<file path="config.mk">
export PLATFORM = asap7
export DESIGN_NAME = nonce_tx_queue
export DESIGN_NICKNAME = d
export VERILOG_FILES = /design/src/rtl/nonce_tx_queue_pkg.sv /design/src/rtl/nonce_sync_fifo.sv /design/src/rtl/nonce_tx_queue.sv
export SDC_FILE = /design/constraint.sdc
export NUM_CORES = 1
export LEC_CHECK = 0
export BUFFER_PORTS_ARGS = -buffer_cell BUFx2_ASAP7_75t_R
export CAP_MARGIN = 30
export CORE_MARGIN = 1
export CORE_UTILIZATION = 30
export CORNER = BC
export DETAILED_ROUTE_END_ITERATION = 8
export HOLD_SLACK_MARGIN = 10.0
export PLACE_DENSITY = 0.55
export SYNTH_ARGS = -nofsm -noshare
export SYNTH_HDL_FRONTEND = slang
export SYNTH_HIERARCHICAL = 1
export SYNTH_MINIMUM_KEEP_SIZE = 0
export SYNTH_SLANG_ARGS = --single-unit
</file>
<file path="constraint.sdc">
# times in ps, capacitances in fF
create_clock -name clk -period 960 [get_ports clk]
set_input_delay 48 -clock clk [delete_from_list [all_inputs] [get_ports clk]]
set_output_delay 48 -clock clk [all_outputs]
set_load 2 [all_outputs]
</file>
<file path="src/rtl/nonce_tx_queue_pkg.sv">
// Shared widths, TX state encoding and watchdog length for the nonce TX queue.
package nonce_tx_queue_pkg;

  localparam int unsigned WORD_W = 32;
  localparam int unsigned WD_LEN = 4;
  localparam int unsigned WD_W   = 2;

  typedef enum logic [3:0] {
    TX_IDLE      = 4'b0001,
    TX_SEND      = 4'b0010,
    TX_WAIT_BUSY = 4'b0100,
    TX_WAIT_DONE = 4'b1000
  } tx_state_e;

endpackage

</file>
<file path="src/rtl/nonce_sync_fifo.sv">
// Synchronous first-word-fall-through FIFO; push and pop together are allowed when full.
module nonce_sync_fifo #(
  parameter int unsigned WIDTH      = 32,
  parameter int unsigned DEPTH_LOG2 = 3
) (
  input  logic                  clk,
  input  logic                  rst,
  input  logic                  push,
  input  logic [WIDTH-1:0]      push_data,
  input  logic                  pop,
  output logic                  full,
  output logic                  empty,
  output logic [DEPTH_LOG2:0]   count,
  output logic [WIDTH-1:0]      head
);

  localparam int unsigned DEPTH = 1 << DEPTH_LOG2;

  logic [WIDTH-1:0]      mem [DEPTH];
  logic [DEPTH_LOG2-1:0] wr_ptr;
  logic [DEPTH_LOG2-1:0] rd_ptr;
  logic                  do_push;
  logic                  do_pop;

  assign full    = (count == (DEPTH_LOG2+1)'(DEPTH));
  assign empty   = (count == '0);
  assign do_pop  = pop && !empty;
  assign do_push = push && (!full || do_pop);
  assign head    = mem[rd_ptr];

  always_ff @(posedge clk) begin
    if (do_push) mem[wr_ptr] <= push_data;
  end

  // Pointers wrap naturally at DEPTH; count disambiguates full from empty.
  always_ff @(posedge clk or posedge rst) begin
    if (rst) begin
      wr_ptr <= '0;
      rd_ptr <= '0;
      count  <= '0;
    end else begin
      if (do_push) wr_ptr <= wr_ptr + 1'b1;
      if (do_pop)  rd_ptr <= rd_ptr + 1'b1;
      case ({do_push, do_pop})
        2'b10:   count <= count + 1'b1;
        2'b01:   count <= count - 1'b1;
        default: count <= count;
      endcase
    end
  end

endmodule

</file>
<file path="src/rtl/nonce_tx_queue.sv">
// Captures per-slave nonce strobes, arbitrates them round-robin into a FIFO
// and drains the FIFO into serial_transmit over its send/busy handshake.
module nonce_tx_queue
  import nonce_tx_queue_pkg::*;
#(
  parameter int unsigned SLAVES     = 2,
  parameter int unsigned DEPTH_LOG2 = 3
) (
  input  logic                     clk,
  input  logic                     rst,
  input  logic [SLAVES*WORD_W-1:0] slave_nonces,
  input  logic [SLAVES-1:0]        new_nonces,
  input  logic                     serial_busy,
  output logic                     serial_send,
  output logic [WORD_W-1:0]        golden_nonce,
  output logic [DEPTH_LOG2:0]      fifo_count,
  output logic                     overflow
);

  localparam int unsigned IDX_W = (SLAVES > 1) ? $clog2(SLAVES) : 1;

  logic [WORD_W-1:0] pend_word [SLAVES];
  logic [SLAVES-1:0] pend_valid;
  logic [IDX_W-1:0]  rr_ptr;
  logic [IDX_W-1:0]  grant_idx;
  logic              grant_any;
  logic              ovf_c;

  logic              fifo_full;
  logic              fifo_empty;
  logic [WORD_W-1:0] fifo_head;

  tx_state_e         state;
  tx_state_e         state_nxt;
  logic [WD_W-1:0]   wd_cnt;
  logic              pop_c;
  logic              send_nxt;

  // Round-robin pick: first valid slave at or after rr_ptr; lowest offset wins.
  always_comb begin
    logic [IDX_W-1:0] sel;
    grant_any = 1'b0;
    grant_idx = '0;
    for (int k = SLAVES - 1; k >= 0; k--) begin
      sel = IDX_W'((int'(rr_ptr) + k) % SLAVES);
      if (pend_valid[sel] && !fifo_full) begin
        grant_any = 1'b1;
        grant_idx = sel;
      end
    end
  end

  always_comb begin
    ovf_c = 1'b0;
    for (int i = 0; i < SLAVES; i++) begin
      if (new_nonces[i] && pend_valid[i] && !(grant_any && (grant_idx == IDX_W'(i))))
        ovf_c = 1'b1;
    end
  end

  // A strobe in the grant cycle re-latches the newer word and keeps it valid.
  always_ff @(posedge clk or posedge rst) begin
    if (rst) begin
      pend_valid <= '0;
      rr_ptr     <= '0;
      overflow   <= 1'b0;
      for (int i = 0; i < SLAVES; i++) pend_word[i] <= '0;
    end else begin
      for (int i = 0; i < SLAVES; i++) begin
        if (new_nonces[i]) begin
          pend_word[i]  <= slave_nonces[i*WORD_W +: WORD_W];
          pend_valid[i] <= 1'b1;
        end else if (grant_any && (grant_idx == IDX_W'(i))) begin
          pend_valid[i] <= 1'b0;
        end
      end
      if (grant_any) rr_ptr <= IDX_W'((int'(grant_idx) + 1) % SLAVES);
      if (ovf_c)     overflow <= 1'b1;
    end
  end

  nonce_sync_fifo #(
    .WIDTH      (WORD_W),
    .DEPTH_LOG2 (DEPTH_LOG2)
  ) u_fifo (
    .clk       (clk),
    .rst       (rst),
    .push      (grant_any),
    .push_data (pend_word[grant_idx]),
    .pop       (pop_c),
    .full      (fifo_full),
    .empty     (fifo_empty),
    .count     (fifo_count),
    .head      (fifo_head)
  );

  always_ff @(posedge clk or posedge rst) begin
    if (rst) state <= TX_IDLE;
    else     state <= state_nxt;
  end

  always_comb begin
    state_nxt = state;
    case (state)
      TX_IDLE:      if (!fifo_empty && !serial_busy) state_nxt = TX_SEND;
      TX_SEND:      state_nxt = TX_WAIT_BUSY;
      TX_WAIT_BUSY: begin
        if (serial_busy)                            state_nxt = TX_WAIT_DONE;
        else if (wd_cnt == WD_W'(WD_LEN - 1))       state_nxt = TX_IDLE;
      end
      TX_WAIT_DONE: if (!serial_busy) state_nxt = TX_IDLE;
      default:      state_nxt = TX_IDLE;
    endcase
  end

  always_comb begin
    pop_c    = 1'b0;
    send_nxt = 1'b0;
    if (state == TX_IDLE && !fifo_empty && !serial_busy) begin
      pop_c    = 1'b1;
      send_nxt = 1'b1;
    end
  end

  // Watchdog: a word whose send never raises busy is still counted as sent.
  always_ff @(posedge clk or posedge rst) begin
    if (rst)                                       wd_cnt <= '0;
    else if (state == TX_WAIT_BUSY && !serial_busy) wd_cnt <= wd_cnt + 1'b1;
    else                                           wd_cnt <= '0;
  end

  always_ff @(posedge clk or posedge rst) begin
    if (rst) begin
      serial_send  <= 1'b0;
      golden_nonce <= '0;
    end else begin
      serial_send <= send_nxt;
      if (pop_c) golden_nonce <= fifo_head;
    end
  end

endmodule

</file>
==> summary.txt, run 1 <==
Timing
  – Setup ws final: 408 ps
  – Final Max Slew Viols: 0
  – Setup TNS Final: 0 ps
  – Highest Clock Rate: 1810 MHz
  – Minimum clock period: 552 ps
  – Final hold vios: 0
  – Crit share post-route: 0.575
  – Worst Skew: 8.87 ps
  – RSZ-0062 raised after global routing: false
  – Worst Max-Slew Pin Slew: between 200 and 300 ps
  – Final hold slack: about 16 ps
  – # setup viols final: 0
  – Slew HR: 0.188

Synth
  – Mapped Area: 264 um^2
  – Seq/Total Area, Yosys: 0.452
  – Post-synth ARST share: 0.314
  – Syn_area_per_cell: 0.126 um^2
  – Synth cell types: 39
  – Ys Warns: 33
  – Most area-consuming cells after synthesis: DFFHQNx1, DFFASRHQNx1, AO21x1
  – Register bit total from synthesis: 373
  – Share of the synthesized area in the top cell type: 0.283
  – Synth Flop Type: DFFHQNx1
  – Area leader, netlist: DFFHQNx1
  – Mapped Cells: 2095

Placed design
  – GPL Wtd Cong: 0.530
  – Dpl cell area: approximately 270 um^2
  – Dpl ws: around 420 ps
  – Detail Placement HPWL: 3.75 mm
  – # placed instances: 2442
  – Buffers on Ports: between 100 and 150

Power
  – VDD IR max: 3830 uV
  – PD cells: ~12000 nW/um^2
  – Clock share of power: 0.137
  – P_leak: 164 nW
  – Sw power: 1.28 mW
  – Sequential power share: 0.347
  – Pint: 2.15 mW
  – Total power: 3.43 mW
  – Comb power frac: 0.516
  – Switch share: 0.373

Floorplan
  – # rows: 109
  – Initial core utilization: 0.303
  – Ports: approximately 110
  – Area of the core: 871 um^2
  – Die width: 31.6 um
  – Die area: 1000 um^2
  – Die height: 31.6 um

Cells and area
  – Share of cells above drive strength 1: 0.303
  – Layout area overhead: 12.0%
  – Cell area after layout: 295 um^2
  – # diodes: 0
  – Final Util: 0.339
  – Layout Cells excl Fill: 2653
  – Nets: 2434

Detailed routing
  – Drt first pass iters: 4
  – M4 routed WL: 565 um
  – Final WL: 6.20 mm
  – DRT iter0 DRCs: 337
  – Final ANT Viol Nets: 0
  – Via density: 7.12
  – Drt wl/cell: 2.34 um
  – Wire length on M2: 2.66 mm
  – Drc violations: 0
  – M3 WL post-DR: a little under 3 mm
  – Vias post-DR: 18882

Critical path
  – Critical path class: flip-flop to flip-flop
  – Crit Path Max Fanout: 67
  – Crit end category: flip-flop
  – Critical path arrival: 611 ps
  – CP Launch Type: flip-flop
  – Critical Path RT: around 1000 ps

Clock tree
  – CTS root buffer: BUFx8
  – CTS Buf Count: 22
  – Reg clk slew, reported paths: around 17 ps
  – CTS Sinks: 373
  – CTS tree: done
  – Resize count post-CTS: 0
  – Worst skew pair latency: 74 ps
  – Post-CTS Setup Bufs: 0
  – Clock Tree Buf Depth: 3
  – H-tree depth: 1

Run status
  – Status: complete, no violations

Run
  – Max Cap Viol: 0

Global routing
  – First-pass GRT wire length: 9.35 mm
  – Vias in the first global route: around 17000
  – Largest net degree at the start of global routing: 117
  – Total GRT Usage: 0.0725
  – Global route overflow: 0

Hold path
  – Hold WC Path Type: input pin to flip-flop
-- worst max-delay path: stages (launching register included) --
cell         delay [ps]
DFFASRHQNx1          66
AND4x1               37
OR2x2                18
OR5x2                49
INVx1                42
OR2x6                29
OA211x2              84
NAND2x1             145
OA21x2               35
-- final cells by class --
class	instances	area [um^2]
fillers	3969	576
flip-flops and latches	373	119
multi-input cells	1209	115
repair buffers	295	23.3
inverters	346	15.2
clock buffers	30	8.15
well taps	273	7.96
tie cells	117	5.12
clock inverters	10	1.17
-- timing repair --
item | in CTS | in global routing
hold endpoints to repair | 104 | 2
hold buffers | 166 | 2
setup endpoints to repair | 0 | 0
-- cells by family after synthesis --
group           synth area share
fa+ha+maj               0.000775
flops                      0.452
xor+xnor                 0.00487
buf+inv                    0.111
compound gates             0.225
simple gates               0.206
other cells             0.000332
-- cell usage in the layout, fill, tap and decap left out, types with 2 or more instances in the layout --
| cell type | Yosys | layout |
|---|---|---|
| INVx1 | 344 | 342 |
| BUFx2 | 121 | 275 |
| AO21x1 | 275 | 274 |
| DFFHQNx1 | 256 | 256 |
| NAND2x1 | 198 | 198 |
| OA21x2 | 166 | 166 |
| AND3x1 | 164 | 164 |
| DFFASRHQNx1 | 117 | 117 |
| TIEHIx1 | 2 | 117 |
| OA211x2 | 101 | 101 |
| AND4x1 | 70 | 70 |
| NOR2x1 | 68 | 68 |
| AO21x2 | 51 | 52 |
| OR2x2 | 35 | 35 |
| OR3x1 | 35 | 35 |
| BUFx16f | 0 | 24 |
| BUFx3 | 21 | 11 |
| AND2x2 | 8 | 8 |
| XNOR2x2 | 5 | 5 |
| INVx2 | 1 | 4 |
| OAI21x1 | 4 | 4 |
| INVx5 | 0 | 4 |
| OR4x1 | 4 | 4 |
| BUFx6f | 21 | 4 |
| AND5x1 | 3 | 3 |
| INVx4 | 1 | 3 |
| XOR2x2 | 3 | 3 |
| OR2x4 | 3 | 3 |
| BUFx8 | 0 | 3 |
| NAND3x2 | 3 | 3 |
| AO32x1 | 2 | 2 |
| AOI21x1 | 2 | 2 |
| BUFx4f | 1 | 2 |
| BUFx5 | 0 | 2 |
| INVx3 | 0 | 2 |
| NAND2x2 | 2 | 2 |
| BUFx12f | 1 | 2 |
-- synth_stat cells, types with 51 or more instances --
cell / count
AND3x1: 164
AND4x1: 70
AO21x1: 275
AO21x2: 51
BUFx2: 121
DFFASRHQNx1: 117
DFFHQNx1: 256
INVx1: 344
NAND2x1: 198
NOR2x1: 68
OA211x2: 101
OA21x2: 166
-- sequential cells by signal, indices dropped and copies added (netlist names), 2 cells and up --
name and flops:
pend_valid 2, state 4, golden_nonce 32, u_fifo/rd_ptr 3, u_fifo/count 4, wd_cnt 2, u_fifo/mem 256, pend_word 64
u_fifo/wr_ptr 3
-- power groups by stage --
| stage | Clock [mW] | Combinational, mW | Sequential, mW |
|---|---|---|---|
| 3_3_place_gp | 0 | 1.71 | 1.21 |
| 6_report | 0.470 | 1.77 | 1.19 |
| 2_1_floorplan | 0 | 1.58 | 1.19 |
| 5_1_grt | 0.492 | 1.84 | 1.20 |
| 4_1_cts | 0.476 | 1.75 | 1.19 |
| 3_5_place_dp | 0 | 1.73 | 1.21 |
-- path summary, 6_finish.rpt --
path	startpoint	to	slack, ps	cells past startpoint
worst max-delay path	u_fifo/count[2]$_DFFE_PP0P_	u_fifo/mem[1][24]$_DFFE_PP_	408	8
worst min register to register	u_fifo/mem[3][2]$_DFFE_PP_	u_fifo/mem[3][2]$_DFFE_PP_	45	2
worst max register to register	u_fifo/count[2]$_DFFE_PP0P_	u_fifo/mem[1][24]$_DFFE_PP_	408	8
min in group asynchronous	rst	u_fifo/wr_ptr[1]$_DFFE_PP0P_	22	5
worst min-delay path	slave_nonces[38]	pend_word[6]$_DFFE_PP0P_	16	6
max in group asynchronous	rst	pend_word[31]$_DFFE_PP0P_	782	7
-- layer usage --
metal  GRT usage  share of wire  up-vias
M1             -              -     7280
M2         0.181           0.43    10421
M3         0.145           0.47     1107
M4        0.0179          0.091       74
M5       0.00835          0.013        0
M6             0              0        0
M7             0              0        -
No activity file was read; power rests on OpenSTA's default activity.
==> run 2: changes to the inputs <==
ABC_AREA = 1   (was default)
clock period = 540 ps   (was 960 ps; I/O delays follow)
==> summary.txt, run 2 <==
Placed design
  – Dpl cell area: 276 um^2 (+1.1%)
  – Buffers on Ports: 106 (unchanged)
  – Detail Placement HPWL: 3.54 mm (-5.7%)
  – GPL Wtd Cong: 0.536 (+1.1%)

Critical path
  – Number of buffers and inverters on the critical path: 4 (+3)
  – Crit Path Max Fanout: 34 (-49%)
  – Critical Path Slowest Stage Cell: DFFASRHQNx1
  – Critical path class: flip-flop to flip-flop
  – Worst-path cell chain: NAND2x2 -> NOR2x2 -> NAND2x2 -> INVx1 -> INVx1 -> AOI21x1 -> BUFx6f -> NAND3x2 -> BUFx6f -> NAND2x1 -> OAI21x1
  – Critical path arrival: 439 ps (-173 ps)
  – CP Launch Type: flip-flop
  – CP max stage delay: 56 ps (-88 ps)
  – Family with the most delay on the worst path: simple AND/OR/NAND/NOR gates
  – Critical Path RT: 592 ps (-428 ps)
  – Crit end category: flip-flop

Detailed routing
  – M3 WL post-DR: 2.73 mm (-5.6%)
  – M4 routed WL: 357 um (-37%)
  – DRT iter0 DRCs: 369 (+9.5%)
  – Drt wl/cell: 2.08 um (-11%)
  – Via density: 6.49 (-8.8%)
  – Drc violations: 0 (unchanged)
  – Final ANT Viol Nets: 0 (unchanged)
  – Wire length on M2: 2.59 mm (-2.7%)
  – Vias post-DR: 17931 (-5.0%)
  – Drt first pass iters: 4 (unchanged)
  – Final WL: 5.75 mm (-7.3%)

Timing
  – Crit share post-route: 0.716 (+0.141)
  – Final Max Slew Viols: 0 (unchanged)
  – # setup viols final: 0 (unchanged)
  – Minimum clock period: 386 ps (-165 ps)
  – Slew HR: 0.383 (+0.195)
  – RSZ-0062 raised after global routing: false
  – Setup TNS Final: 0 ps (unchanged)
  – Worst Max-Slew Pin Slew: 197 ps (-62.5 ps)
  – Worst Skew: 11.3 ps (+2.47 ps)
  – Highest Clock Rate: 2590 MHz (+43%)
  – Final hold vios: 0 (unchanged)

Run status
  – Status: complete, no violations

Cells and area
  – Fill count: 3987 (+0.45%)
  – Most common cell after layout, fill and taps aside: AO21x1
  – Max reg flops: 256 (unchanged)
  – Most flop-heavy register: u_fifo/mem
  – Layout area overhead: 17.1%
  – Nets: 2546 (+4.6%)
  – # diodes: 0 (unchanged)
  – Cell area after layout: 305 um^2 (+3.5%)
  – Share of cells above drive strength 1: 0.246 (-0.0563)
  – Commonest non-fill, non-tap cells in the layout: AO21x1, BUFx2, INVx1
  – Regs by FF count: u_fifo/mem: 256 flops, pend_word: 64 flops, golden_nonce: 32 flops

Clock tree
  – Worst skew pair latency: 74 ps (about the same)
  – CTS tree: done
  – Post-CTS Setup Bufs: 0 (unchanged)
  – Resize count post-CTS: 0 (unchanged)
  – Clock Tree Buf Depth: 3 (unchanged)
  – Reg clk slew, reported paths: 15 ps (-3 ps)
  – CTS root buffer: BUFx8
  – H-tree depth: 1 (unchanged)
  – CTS Buf Count: 20 (-9.1%)
  – CTS Sinks: 373 (unchanged)
  – Hold buffers post-CTS: 272 (+64%)

Synth
  – Synth Flop Type: DFFHQNx1
  – Synth cell types: 28 (-28%)
  – Syn_area_per_cell: 0.128 um^2 (+1.9%)
  – Top post-synthesis cells by count: AO21x1, INVx1, NAND2x1, DFFHQNx1, OAI21x1
  – Ys Warns: 33 (unchanged)
  – Post-synth ARST share: 0.314 (unchanged)
  – Register bit total from synthesis: 373 (unchanged)
  – Seq/Total Area, Yosys: 0.456 (+0.00480)
  – Count leader, synth: AO21x1
  – Mapped Cells: 2034 (-2.9%)
  – Most area-consuming cells after synthesis: DFFHQNx1, DFFASRHQNx1, AO21x1
  – Area leader, netlist: DFFHQNx1
  – Mapped Area: 261 um^2 (-1.1%)
  – Share of the synthesized area in the top cell type: 0.286 (+0.00301)

Global routing
  – Global route overflow: 0 (unchanged)
  – Vias in the first global route: 16513 (-2.4%)
  – Largest net degree at the start of global routing: 129 (+10%)
  – Total GRT Usage: 0.0677 (-0.00481)
  – First-pass GRT wire length: 8.83 mm (-5.6%)

Floorplan
  – Die height: 31.5 um (-0.49%)
  – Die area: 991 um^2 (-0.98%)
  – Ports: 107 (unchanged)
  – Die width: 31.5 um (-0.49%)
  – Initial core utilization: 0.304 (+0.00125)
  – # rows: 108 (-0.92%)
  – Area of the core: 858 um^2 (-1.5%)

Power
  – VDD IR max: 5400 uV (+41%)
  – Total power: 5.87 mW (+71%)
  – PD cells: 19200 nW/um^2 (+65%)
  – P_leak: 159 nW (-3.1%)

Hold path
  – Hold WC Path Type: input pin to flip-flop

Run
  – Max Cap Viol: 0 (unchanged)
[run 2: worst register-to-register path: stages (launching register included)]
cell         delay, ps
DFFASRHQNx1         56
NAND2x2             20
NOR2x2              45
NAND2x2             23
INVx1               15
INVx1               16
AOI21x1             41
BUFx6f              35
NAND3x2             40
BUFx6f              43
NAND2x1             28
OAI21x1              8
[run 2: per-stage QoR]
stage | setup WS (ps) | instances | hold slack (ps) | utilization
final | 154 | 2761 | 12.4 | 0.356
after global routing | 141 | 2761 | 9.90 | 0.356
after CTS | 162 | 2742 | 10.1 | 0.354
after detailed placement | 164 | 2434 | 38.9 | 0.321
after global placement | 130 | 2428 | 39.1 | 0.319
after floorplan | 227 | 2149 | 25.1 | -
[run 2: where the power goes]
group	internal, mW	switching [mW]
logic	1.31	1.78
registers	1.75	0.244
clock network	0.421	0.371
[run 2: cell families (layout without fill, tap and decap cells)]
group,after synthesis,in the layout,share of synthesized area
buffers and inverters,447,788,0.0957
other,2,117,0.000336
AOI/OAI and AO/OA,725,725,0.272
xor gates and xnor gates,9,9,0.00554
adders and majority gates,1,1,0.000783
and+or+nand+nor,477,477,0.170
DFF,373,373,0.456
[run 2: routing by layer]
| metal | vias up | track usage | part of all wire |
|---|---|---|---|
| M5 | 0 | 0.00798 | 0.012 |
| M6 | 0 | 0 | 0 |
| M1 | 7199 | - | - |
| M7 | - | 0 | 0 |
| M2 | 9944 | 0.172 | 0.45 |
| M4 | 64 | 0.0114 | 0.062 |
| M3 | 724 | 0.137 | 0.48 |
[run 2: worst paths after layout]
check	start	to	slack [ps]	cells after the start
min in group asynchronous	rst	u_fifo/rd_ptr[0]$_DFFE_PP0P_	23	7
max in group asynchronous	rst	pend_word[47]$_DFFE_PP0P_	387	7
min reg2reg	rr_ptr$_DFFE_PP0P_	rr_ptr$_DFFE_PP0P_	40	1
max reg2reg	state[3]$_DFFE_PP0P_	u_fifo/mem[0][16]$_DFFE_PP_	154	11
max	state[3]$_DFFE_PP0P_	u_fifo/mem[0][16]$_DFFE_PP_	154	11
min	serial_busy	state[0]$_DFFE_PP1P_	12	7
[run 2: final cells by class]
type / instances / area (um^2) / share of cell area
sequential: 373 / 119 / 0.390
multi-input combinational: 1212 / 117 / 0.383
timing repair buffer: 434 / 33.9 / 0.111
inverter: 318 / 14.0 / 0.0459
clock buffer: 32 / 8.11 / 0.0266
tap: 271 / 7.90 / 0.0259
tie: 117 / 5.12 / 0.0168
clock inverter: 4 / 0.335 / 0.00110
==> run 3: changes to the inputs <==
PLACE_DENSITY = 0.57   (was 0.55)
clock period = 350 ps   (was 540 ps; I/O delays follow)
==> summary.txt, run 3 (synthesis results as in run 2) <==
Run status
  – Status: complete, no violations

Cells and area
  – Share of cells above drive strength 1: 0.262 (+0.0162)
  – Regs by FF count: u_fifo/mem: 256 flops, pend_word: 64 flops, golden_nonce: 32 flops
  – Layout area overhead: 18.5%
  – # diodes: 0 (unchanged)
  – Layout Cells excl Fill: 2817 (+2.0%)
  – Fill count: 3904 (-2.1%)
  – Most flop-heavy register: u_fifo/mem
  – Most common cell after layout, fill and taps aside: BUFx2
  – Cell area after layout: 309 um^2 (+1.2%)
  – Max reg flops: 256 (unchanged)
  – Nets: 2602 (+2.2%)
  – Final Util: 0.360 (+0.00416)
  – Commonest non-fill, non-tap cells in the layout: BUFx2, AO21x1, INVx1

Placed design
  – GPL Wtd Cong: 0.536 (about the same)
  – Dpl cell area: 276 um^2 (+0.19%)
  – Dpl ws: 41.0 ps (-123 ps)
  – Detail Placement HPWL: 3.63 mm (+2.6%)
  – # placed instances: 2448 (+0.58%)
  – Buffers on Ports: 106 (unchanged)

Timing
  – Highest Clock Rate: 3130 MHz (+21%)
  – RSZ-0062 raised after global routing: false
  – Final Max Slew Viols: 0 (unchanged)
  – Worst Skew: 8.30 ps (-3.05 ps)
  – Setup ws final: 30.1 ps (-123 ps)
  – Crit share post-route: 0.914 (+0.198)
  – Setup TNS Final: 0 ps (unchanged)
  – # setup viols final: 0 (unchanged)
  – Final hold slack: 13.1 ps (+0.701 ps)
  – Final hold vios: 0 (unchanged)
  – Worst Max-Slew Pin Slew: 236 ps (+38.5 ps)
  – Minimum clock period: 320 ps (-66.5 ps)
  – Slew HR: 0.263 (-0.120)

Run
  – Max Cap Viol: 0 (unchanged)

Critical path
  – Critical path class: flip-flop to flip-flop
  – CP Launch Type: flip-flop
  – Setup crit start: u_fifo/count[3]$_DFFE_PP0P_
  – Critical Path RT: 412 ps (-180 ps)
  – Crit end category: flip-flop
  – Critical R2R Launch: u_fifo/count[3]$_DFFE_PP0P_
  – Crit Path Max Fanout: 49 (+44%)
  – Critical path arrival: 382 ps (-56 ps)

Clock tree
  – Post-CTS Setup Bufs: 0 (unchanged)
  – Reg clk slew, reported paths: 16 ps (about the same)
  – CTS Buf Count: 20 (unchanged)
  – Worst skew pair latency: 71 ps (-4 ps)
  – CTS tree: done
  – CTS Sinks: 373 (unchanged)
  – H-tree depth: 1 (unchanged)
  – CTS root buffer: BUFx8
  – Clock Tree Buf Depth: 3 (unchanged)

Power
  – P_leak: 162 nW (+1.7%)
  – VDD IR max: 9710 uV (+80%)
  – Total power: 9.04 mW (+54%)
  – PD cells: 29300 nW/um^2 (+52%)

Global routing
  – Total GRT Usage: 0.0692 (+0.00153)
  – Global route overflow: 0 (unchanged)
  – Vias in the first global route: 17062 (+3.3%)
  – Largest net degree at the start of global routing: 129 (unchanged)
  – First-pass GRT wire length: 9.06 mm (+2.6%)

Floorplan
  – # rows: 108 (unchanged)
  – Area of the core: 858 um^2 (unchanged)
  – Die area: 991 um^2 (unchanged)
  – Die height: 31.5 um (unchanged)
  – Ports: 107 (unchanged)
  – Initial core utilization: 0.304 (unchanged)
  – Die width: 31.5 um (unchanged)

Detailed routing
  – Drc violations: 0 (unchanged)
  – Via density: 6.51 (+0.30%)
  – Final ANT Viol Nets: 0 (unchanged)
  – DRT iter0 DRCs: 358 (-3.0%)
  – Final WL: 5.81 mm (+1.1%)
  – Drt first pass iters: 4 (unchanged)
  – Drt wl/cell: 2.06 um (-0.86%)
  – Vias post-DR: 18350 (+2.3%)

Hold path
  – Hold WC Path Type: input pin to asynchronous set/reset pin
## run 3: cell count changes in the layout (fill, tap and decap cells not counted), sizes merged
cell	change
BUF	+53
INV	+2
CKINVDC	+1
## run 3: area by class of cell
type,count,area [um^2],share of cell area
Multi-Input combinational cell,1212,117,0.379
Clock buffer,29,7.41,0.0240
Clock inverter,7,0.787,0.00255
Sequential cell,373,119,0.385
Timing Repair Buffer,490,37.7,0.122
Tie cell,117,5.12,0.0166
Tap cell,271,7.90,0.0256
Inverter,318,14.0,0.0454
## run 3: critical path, stage by stage (launching register included)
cell and delay [ps]:
DFFASRHQNx1 58, INVx3 12, NAND2x1 15, NOR2x2 11, INVx1 11, OA21x2 25, INVx1 16, AOI21x1 28
BUFx6f 28, NAND3x2 10, BUFx6f 26, NAND2x1 27, OAI21x1 11
## run 3: final timing paths
kind	end	slack, ps	cells past startpoint
setup reg to reg	u_fifo/mem[4][10]$_DFFE_PP_	30	12
hold reg to reg	rr_ptr$_DFFE_PP0P_	38	1
min in group clk	pend_word[29]$_DFFE_PP0P_	15	7
setup / recovery	u_fifo/mem[4][10]$_DFFE_PP_	30	12
max in group asynchronous	pend_word[45]$_DFFE_PP0P_	247	7
hold / removal	u_fifo/count[2]$_DFFE_PP0P_	13	7
## run 3: routing by layer
layer	vias up	track usage	wire length (um)
M6	0	0	0
M5	0	0.00834	68
M1	7310	-	-
M3	798	0.138	2730
M7	-	0	0
M4	68	0.0139	435
M2	10174	0.176	2580
## run 3: timing repair
action,CTS,global route
endpoints found under the setup margin,0,0
resized for setup,0,0
hold buffers,332,0
hold endpoints to repair,112,0
## run 3: power breakdown
part / switching (mW) / total, mW / internal [mW]
Combinational: 2.76 / 4.79 / 2.03
Clock: 0.581 / 1.18 / 0.601
Sequential: 0.377 / 3.07 / 2.70
Total: 3.71 / 9.04 / 5.33
